==> config.mk <==
export PLATFORM = ihp-sg13g2
export DESIGN_NAME = simple_dma_read_controller
export DESIGN_NICKNAME = d
export VERILOG_FILES = /design/src/rtl/simple_dma_read_controller_pkg.sv /design/src/rtl/simple_dma_read_controller_fifo.sv /design/src/rtl/simple_dma_read_controller.sv
export SDC_FILE = /design/constraint.sdc
export NUM_CORES = 2
export LEC_CHECK = 0
export ABC_AREA = 1
export BUFFER_PORTS_ARGS = -buffer_cell sg13g2_buf_1
export CAP_MARGIN = 15
export CORE_MARGIN = 20
export CORE_UTILIZATION = 50
export CTS_BUF_LIST = sg13g2_buf_8
export DETAILED_ROUTE_END_ITERATION = 6
export PLACE_DENSITY = 0.69
export SYNTH_ARGS = -nofsm -noshare
export SYNTH_HDL_FRONTEND = slang
export SYNTH_SLANG_ARGS = --single-unit
==> constraint.sdc <==
create_clock -name clk -period 3.01 [get_ports clk]
set_input_delay 0.602 -clock clk [delete_from_list [all_inputs] [get_ports clk]]
set_output_delay 0.602 -clock clk [all_outputs]
set_load 0.1 [all_outputs]
==> src/rtl/simple_dma_read_controller_pkg.sv <==
// Shared bus widths, opcodes, device IDs and register map for the DMA read controller.
package simple_dma_read_controller_pkg;
    localparam int FSAB_REQ_W  = 3;
    localparam int FSAB_DID_W  = 4;
    localparam int FSAB_ADDR_W = 31;
    localparam int FSAB_LEN_W  = 4;
    localparam int FSAB_DATA_W = 64;
    localparam int FSAB_MASK_W = 8;

    localparam logic [FSAB_REQ_W-1:0] FSAB_READ  = 3'd0;
    localparam logic [FSAB_REQ_W-1:0] FSAB_WRITE = 3'd1;

    localparam int SPAM_DID_W  = 4;
    localparam int SPAM_ADDR_W = 24;
    localparam int SPAM_DATA_W = 32;

    localparam logic [FSAB_DID_W-1:0] FSAB_DID_CPU         = 4'h0;
    localparam logic [FSAB_DID_W-1:0] FSAB_SUBDID_CPU_DMAC = 4'h0;
    localparam logic [SPAM_DID_W-1:0] SPAM_DID_DMAC        = 4'h0;

    localparam logic [FSAB_LEN_W-1:0] DMA_BURST_BEATS = 4'd8;
    localparam int                    DMA_BURST_BYTES = 64;

    localparam logic [3:0] DMA_REG_START  = 4'd0;
    localparam logic [3:0] DMA_REG_LEN    = 4'd1;
    localparam logic [3:0] DMA_REG_CTRL   = 4'd2;
    localparam logic [3:0] DMA_REG_STATUS = 4'd3;

    localparam int DMA_CTRL_STOP_BIT = 0;
    localparam int DMA_CTRL_GO_BIT   = 1;

    typedef enum logic {
        ST_IDLE = 1'b0,
        ST_RUN  = 1'b1
    } dma_state_e;
endpackage

==> src/rtl/simple_dma_read_controller_fifo.sv <==
// Synchronous word FIFO with occupancy count and single-cycle flush.
module dma_sync_fifo
    import simple_dma_read_controller_pkg::*;
#(
    parameter int DEPTH = 16,
    parameter int WIDTH = FSAB_DATA_W
) (
    input  logic                     clk,
    input  logic                     rst_b,
    input  logic                     flush_i,
    input  logic                     push_i,
    input  logic [WIDTH-1:0]         push_data_i,
    input  logic                     pop_i,
    output logic [WIDTH-1:0]         pop_data_o,
    output logic [$clog2(DEPTH):0]   count_o
);
    localparam int AW = $clog2(DEPTH);

    logic [WIDTH-1:0] mem_q [DEPTH];
    logic [AW-1:0]    wr_ptr_q, rd_ptr_q;
    logic [AW:0]      count_q;
    logic             do_push, do_pop;

    // A full FIFO still accepts a push when a pop frees a slot in the same cycle.
    assign do_pop  = pop_i && (count_q != '0);
    assign do_push = push_i && !flush_i && ((count_q != (AW+1)'(DEPTH)) || do_pop);

    always_ff @(posedge clk) begin
        if (do_push) mem_q[wr_ptr_q] <= push_data_i;
    end

    always_ff @(posedge clk or negedge rst_b) begin
        if (!rst_b) begin
            wr_ptr_q <= '0;
            rd_ptr_q <= '0;
            count_q  <= '0;
        end else if (flush_i) begin
            wr_ptr_q <= '0;
            rd_ptr_q <= '0;
            count_q  <= '0;
        end else begin
            if (do_push) wr_ptr_q <= wr_ptr_q + 1'b1;
            if (do_pop)  rd_ptr_q <= rd_ptr_q + 1'b1;
            case ({do_push, do_pop})
                2'b10:   count_q <= count_q + 1'b1;
                2'b01:   count_q <= count_q - 1'b1;
                default: count_q <= count_q;
            endcase
        end
    end

    assign pop_data_o = mem_q[rd_ptr_q];
    assign count_o    = count_q;
endmodule

==> src/rtl/simple_dma_read_controller.sv <==
// Looping DMA read engine: FSAB 8-beat bursts into a FIFO, one word per consumer request.
module simple_dma_read_controller
    import simple_dma_read_controller_pkg::*;
#(
    parameter logic [FSAB_DID_W-1:0]  FSAB_DID             = FSAB_DID_CPU,
    parameter logic [FSAB_DID_W-1:0]  FSAB_SUBDID          = FSAB_SUBDID_CPU_DMAC,
    parameter logic [SPAM_DID_W-1:0]  SPAM_DID             = SPAM_DID_DMAC,
    parameter logic [SPAM_ADDR_W-1:0] SPAM_ADDRPFX         = 24'h000000,
    parameter logic [SPAM_ADDR_W-1:0] SPAM_ADDRMASK        = 24'h000000,
    parameter int                     FIFO_DEPTH           = 16,
    parameter logic [30:0]            DEFAULT_LEN          = 31'h00000FFF,
    parameter int                     FSAB_INITIAL_CREDITS = 4
) (
    input  logic                    clk,
    input  logic                    rst_b,
    output logic                    dmac__fsabo_valid,
    output logic [FSAB_REQ_W-1:0]   dmac__fsabo_mode,
    output logic [FSAB_DID_W-1:0]   dmac__fsabo_did,
    output logic [FSAB_DID_W-1:0]   dmac__fsabo_subdid,
    output logic [FSAB_ADDR_W-1:0]  dmac__fsabo_addr,
    output logic [FSAB_LEN_W-1:0]   dmac__fsabo_len,
    output logic [FSAB_DATA_W-1:0]  dmac__fsabo_data,
    output logic [FSAB_MASK_W-1:0]  dmac__fsabo_mask,
    input  logic                    dmac__fsabo_credit,
    input  logic                    fsabi_valid,
    input  logic [FSAB_DID_W-1:0]   fsabi_did,
    input  logic [FSAB_DID_W-1:0]   fsabi_subdid,
    input  logic [FSAB_DATA_W-1:0]  fsabi_data,
    input  logic                    spamo_valid,
    input  logic                    spamo_r_nw,
    input  logic [SPAM_DID_W-1:0]   spamo_did,
    input  logic [SPAM_ADDR_W-1:0]  spamo_addr,
    input  logic [SPAM_DATA_W-1:0]  spamo_data,
    output logic                    dmac__spami_busy_b,
    output logic [SPAM_DATA_W-1:0]  dmac__spami_data,
    input  logic                    request,
    output logic [FSAB_DATA_W-1:0]  data,
    output logic                    data_ready
);
    localparam int CNT_W  = $clog2(FIFO_DEPTH) + 1;
    localparam int CRED_W = $clog2(FSAB_INITIAL_CREDITS + 1);
    localparam int TRK_W  = 16;
    localparam int OCC_W  = TRK_W + 1;

    dma_state_e         state_q, state_d;
    logic               running;
    logic [30:0]        start_q, start_d, len_q, len_d, offset_q, offset_d;
    logic [CRED_W-1:0]  credits_q, credits_d;
    logic [TRK_W-1:0]   inflight_q, inflight_d, discard_q, discard_d;
    logic               req_valid_q;
    logic [30:0]        req_addr_q;
    logic               spam_busy_q;
    logic [31:0]        spam_data_q, spam_rdata;
    logic [63:0]        data_q, fifo_rdata;
    logic               data_ready_q;
    logic [CNT_W-1:0]   fifo_count;
    logic [OCC_W-1:0]   occupancy;
    logic [31:0]        offset_adv;
    logic               spam_hit, reg_wr, ctrl_go, ctrl_stop;
    logic               issue, beat_match, beat_keep, beat_drop, pop;
    logic [3:0]         reg_idx;
    logic               unused_spam_bits;

    assign unused_spam_bits = spamo_data[31];

    assign reg_idx   = spamo_addr[3:0];
    assign spam_hit  = spamo_valid && (spamo_did == SPAM_DID)
                     && ((spamo_addr & SPAM_ADDRMASK) == SPAM_ADDRPFX);
    assign reg_wr    = spam_hit && !spamo_r_nw;
    assign ctrl_go   = reg_wr && (reg_idx == DMA_REG_CTRL) && spamo_data[DMA_CTRL_GO_BIT];
    assign ctrl_stop = reg_wr && (reg_idx == DMA_REG_CTRL) && spamo_data[DMA_CTRL_STOP_BIT];

    // Run/idle control.
    always_ff @(posedge clk or negedge rst_b) begin
        if (!rst_b) state_q <= ST_IDLE;
        else        state_q <= state_d;
    end

    always_comb begin
        state_d = state_q;
        if (ctrl_go)        state_d = ST_RUN;
        else if (ctrl_stop) state_d = ST_IDLE;
    end

    always_comb begin
        running = (state_q == ST_RUN);
    end

    // Reserve FIFO room for whole bursts before asking, so responses can never overflow.
    assign occupancy = OCC_W'(fifo_count) + OCC_W'(inflight_q) + OCC_W'(DMA_BURST_BEATS);
    assign issue     = running && (credits_q != '0)
                     && (occupancy <= OCC_W'(FIFO_DEPTH)) && !req_valid_q;

    assign beat_match = fsabi_valid && (fsabi_did == FSAB_DID) && (fsabi_subdid == FSAB_SUBDID);
    assign beat_drop  = beat_match && (discard_q != '0);
    assign beat_keep  = beat_match && (discard_q == '0);
    assign pop        = request && (fifo_count != '0);
    assign offset_adv = {1'b0, offset_q} + 32'(DMA_BURST_BYTES);

    always_comb begin
        start_d = start_q;
        len_d   = len_q;
        if (reg_wr && reg_idx == DMA_REG_START) start_d = {spamo_data[30:6], 6'b0};
        if (reg_wr && reg_idx == DMA_REG_LEN)   len_d   = spamo_data[30:0];
    end

    always_comb begin
        offset_d = offset_q;
        if (issue) offset_d = (offset_adv > {1'b0, len_q}) ? '0 : offset_adv[30:0];
        if (ctrl_go) offset_d = '0;
    end

    // Beats already requested before a GO are counted off as they arrive.
    always_comb begin
        inflight_d = inflight_q;
        discard_d  = discard_q;
        if (issue) inflight_d = inflight_d + TRK_W'(DMA_BURST_BEATS);
        if (beat_keep && inflight_q != '0) inflight_d = inflight_d - 1'b1;
        if (beat_drop) discard_d = discard_d - 1'b1;
        if (ctrl_go) begin
            discard_d  = discard_d + inflight_d;
            inflight_d = '0;
        end
    end

    always_comb begin
        credits_d = credits_q;
        case ({issue, dmac__fsabo_credit})
            2'b10: credits_d = credits_q - 1'b1;
            2'b01: if (credits_q < CRED_W'(FSAB_INITIAL_CREDITS)) credits_d = credits_q + 1'b1;
            default: credits_d = credits_q;
        endcase
    end

    always_comb begin
        case (reg_idx)
            DMA_REG_START:  spam_rdata = {1'b0, start_q};
            DMA_REG_LEN:    spam_rdata = {1'b0, len_q};
            DMA_REG_CTRL:   spam_rdata = {31'b0, running};
            DMA_REG_STATUS: spam_rdata = {1'b0, offset_q};
            default:        spam_rdata = '0;
        endcase
    end

    always_ff @(posedge clk or negedge rst_b) begin
        if (!rst_b) begin
            start_q      <= '0;
            len_q        <= DEFAULT_LEN;
            offset_q     <= '0;
            credits_q    <= CRED_W'(FSAB_INITIAL_CREDITS);
            inflight_q   <= '0;
            discard_q    <= '0;
            req_valid_q  <= 1'b0;
            req_addr_q   <= '0;
            spam_busy_q  <= 1'b0;
            spam_data_q  <= '0;
            data_q       <= '0;
            data_ready_q <= 1'b0;
        end else begin
            start_q      <= start_d;
            len_q        <= len_d;
            offset_q     <= offset_d;
            credits_q    <= credits_d;
            inflight_q   <= inflight_d;
            discard_q    <= discard_d;
            req_valid_q  <= issue;
            if (issue) req_addr_q <= start_q + offset_q;
            spam_busy_q  <= spam_hit;
            spam_data_q  <= (spam_hit && spamo_r_nw) ? spam_rdata : '0;
            data_ready_q <= pop;
            if (pop) data_q <= fifo_rdata;
        end
    end

    dma_sync_fifo #(
        .DEPTH (FIFO_DEPTH),
        .WIDTH (FSAB_DATA_W)
    ) u_fifo (
        .clk         (clk),
        .rst_b       (rst_b),
        .flush_i     (ctrl_go),
        .push_i      (beat_keep),
        .push_data_i (fsabi_data),
        .pop_i       (pop),
        .pop_data_o  (fifo_rdata),
        .count_o     (fifo_count)
    );

    assign dmac__fsabo_valid  = req_valid_q;
    assign dmac__fsabo_mode   = FSAB_READ;
    assign dmac__fsabo_did    = req_valid_q ? FSAB_DID : '0;
    assign dmac__fsabo_subdid = req_valid_q ? FSAB_SUBDID : '0;
    assign dmac__fsabo_addr   = req_addr_q;
    assign dmac__fsabo_len    = req_valid_q ? DMA_BURST_BEATS : '0;
    assign dmac__fsabo_data   = '0;
    assign dmac__fsabo_mask   = '0;
    assign dmac__spami_busy_b = spam_busy_q;
    assign dmac__spami_data   = spam_data_q;
    assign data               = data_q;
    assign data_ready         = data_ready_q;
endmodule

==> run metrics <==
via count 52555; FP Rows 123; share of layout cells above drive strength 1 4.86%; final instance area 129000 µm²; Worst EP required 3.35 ns; run status complete, but fails checks; failing checks max-fanout violations; die area 260000 µm²; fin nets 9135; final worst path period share 95.6%; I/O pin count 356; vias per cell 5.84; Metal3 Use GR 20.7%; post-route worst setup slack 0.132 ns; Commonest cells post-synth nand2_1 (1632), o21ai_1 (1427), dfrbpq_1 (1277); HPWL Detailed 194 mm; clk slew on worst S/H paths 0.03 ns; synthesis-to-layout area growth 16.6%; worst slew pin tran 0.520 ns; first-pass GRT wire length 375 mm; worst-path fanout max 8; Slew Limit Fails 0; Max Cap Viol 0; DR WL/cell 28.0 µm; Max VDD drop 20.7 mV; Setup crit start kind flip-flop; DR iter-0 viols 2696; register area 62600 µm²; Hold Path Stages 2; critical path class reg -> reg; ant diodes 0; CTS tree done; area of the multi-input gates 40400 µm²; Remaining DRCs 0; DIE HEIGHT 510 µm; Synth area leader dfrbpq_1; Top Usage Layer GRT Metal2; post-synth cell types 40; synthesized flop and latch total 1277; Cell Area, Placed 123000 µm²; warnings from Yosys 1; pins over their fanout limit 1; Max Root-Sink Buffers 4; largest net degree at the start of global routing 17; DR pass1 iterations 5; Die Wd 510 µm; clock latency reported for the late side of the worst-skew pair 0.48 ns; root buffer cell buf_8; # H-tree levels 5; PD cells 334 nW/µm²; Post-Layout Cell Count 8996; worst r2r path cells 30; initial core utilization 50.6%; Layout Skew 0.0160 ns; IO buf count 241; most numerous cell on the critical path nand2_2; post-synthesis sequential area ratio 56.7%; routability cong. 0.491; initial antenna violation count 0; synthesized area 110000 µm²; FMAX 0.348 GHz; WP data arrival 3.22 ns; minimum clock period 2.88 ns; Core Area 218000 µm²; Synth Flop Type dfrbpq_1; CP max stage cell dfrbpq_1; post-route ant nets 0; ranking of synthesized cells by area dfrbpq_1 (57%), o21ai_1 (12%), nand2_1 (11%); Post-Route WL 252 mm; placed cell count 8759; grt ovf 0; # fillers 11807; top cell type's share of synthesized area 56.7%; count leader, synth nand2_1; Post-CTS Hold Fix Bufs 0; Metal2 usage 28.4%; crit-path max cell delay 0.18 ns; num tapcells 0; RSZ-0062 raised after global routing true; Synth Instances 7043; vias in the first global route 52051; worst slack, placed -0.196 ns; Avg Cell Area, Syn 15.7 µm²; CP endpoint kind flip-flop; CTS buffer count 209; Metal4 usage 0.115%; Num Clock Sinks 1277; P_leak 6130 nW; All-Layer GR Usage 12.1%; max_slew headroom 79.3%; Setup-failing EPs final 0; Hold Path Class in -> reg; Fin. Hold Viols 0
[worst max-delay path: cells and delay by family, from the launching register on]
kind                   cells  cell delay (ns)
AND/OR/NAND/NOR           22             1.86
flip-flops                 1             0.18
buffers and inverters      5             0.45
AO/OA/AOI/OAI              3             0.25
[repair_timing]
| item | CTS | global route |
|---|---|---|
| endpoints found under the setup margin | 7 | 30 |
| setup buffers | 1 | 25 |
| resized for setup | 0 | 39 |
| pin swaps | 1 | 17 |
[layout by cell type, fill, tap and decap left out, types with 6 or more instances in the layout]
cell type     n
or4_1         6
inv_1       386
o21ai_1    1427
nand4_1      55
nor2_2       13
nand3_1     241
buf_4        48
mux2_1       13
nor4_1       76
buf_1      1162
nand3b_1      9
buf_2        97
tiehi      1024
nor2b_1      20
buf_8       225
tielo        93
a22oi_1      89
xor2_1       15
a21oi_1     306
nor2_1      359
a221oi_1     19
a21o_1       59
dfrbpq_1   1276
xnor2_1      58
nand2_2      28
nor2b_2       7
nand2_1    1619
nand2b_1    174
and2_1       21
nor3_1       43
[metal layers]
| metal | wire length [µm] | vias up |
|---|---|---|
| Metal5 | 295 | - |
| Metal3 | 118000 | 1349 |
| Metal2 | 125000 | 24207 |
| Metal4 | 9140 | 24 |
| Metal1 | - | 26975 |
[cell families after synthesis]
family	count (synthesis)	synth area share, %
AO/OA/AOI/OAI	1902	16.1
XOR/XNOR	73	0.961
buffers and inverters	1086	6.72
flip-flops	1277	56.7
multiplexers	13	0.214
other	2	0.0132
AND/OR/NAND/NOR	2690	19.3
[per-stage QoR]
step	total power, mW	utilization (%)	setup TNS (ns)	hold slack (ns)
finish	42.9	58.9	0	0.274
global route	44.6	58.9	-1.10	0.177
CTS	42.9	58.8	0	0.184
detailed placement	33.7	56.5	-0.560	0.266
global placement	33.6	56.5	-0.560	0.263
floorplan	30.1	-	0	0.251
[path summary, 6_finish.rpt]
| kind | startpoint | end | slack [ns] |
|---|---|---|---|
| min in group asynchronous | rst_b | dmac__fsabo_addr[6]$_DFFE_PN0P_ | 0.66 |
| max in group asynchronous | rst_b | discard_q[9]$_DFF_PN0_ | 1.62 |
| min reg2reg | len_q[5]$_DFFE_PN1P_ | dmac__spami_data[5]$_DFF_PN0_ | 0.28 |
| max | offset_q[8]$_DFFE_PN0P_ | offset_q[13]$_DFFE_PN0P_ | 0.13 |
| max reg2reg | offset_q[8]$_DFFE_PN0P_ | offset_q[13]$_DFFE_PN0P_ | 0.13 |
| min | spamo_did[3] | dmac__spami_busy_b$_DFF_PN0_ | 0.27 |
[cell type report]
type / count / share of cell area [%]
clock buffer: 209 / 3.84
clock inverter: 2 / 0.00988
inverter: 390 / 1.66
multi-input combinational: 4678 / 31.4
sequential: 1277 / 48.7
tie: 1117 / 6.31
timing repair buffer: 1323 / 8.08
[sequential cells by signal, summed over array words and instances, names as in the netlist]
signal,cells
len_q,31
dmac__fsabo_valid,1
dmac__spami_busy_b,1
credits_q,3
u_fifo.wr_ptr_q,4
u_fifo.count_o,5
start_q,25
offset_q,25
dmac__fsabo_addr,25
discard_q,16
data_ready,1
dmac__spami_data,31
u_fifo.rd_ptr_q,4
inflight_q,16
u_fifo.mem_q,1024
running,1
data,64
[where the power goes]
part / total (mW) / internal [mW] / switching, mW
Combinational: 9.63 / 2.37 / 7.26
Sequential: 23.9 / 23.6 / 0.240
Clock: 9.46 / 5.13 / 4.33
Total: 42.9 / 31.1 / 11.8
Power figures use the tool's default switching activity.
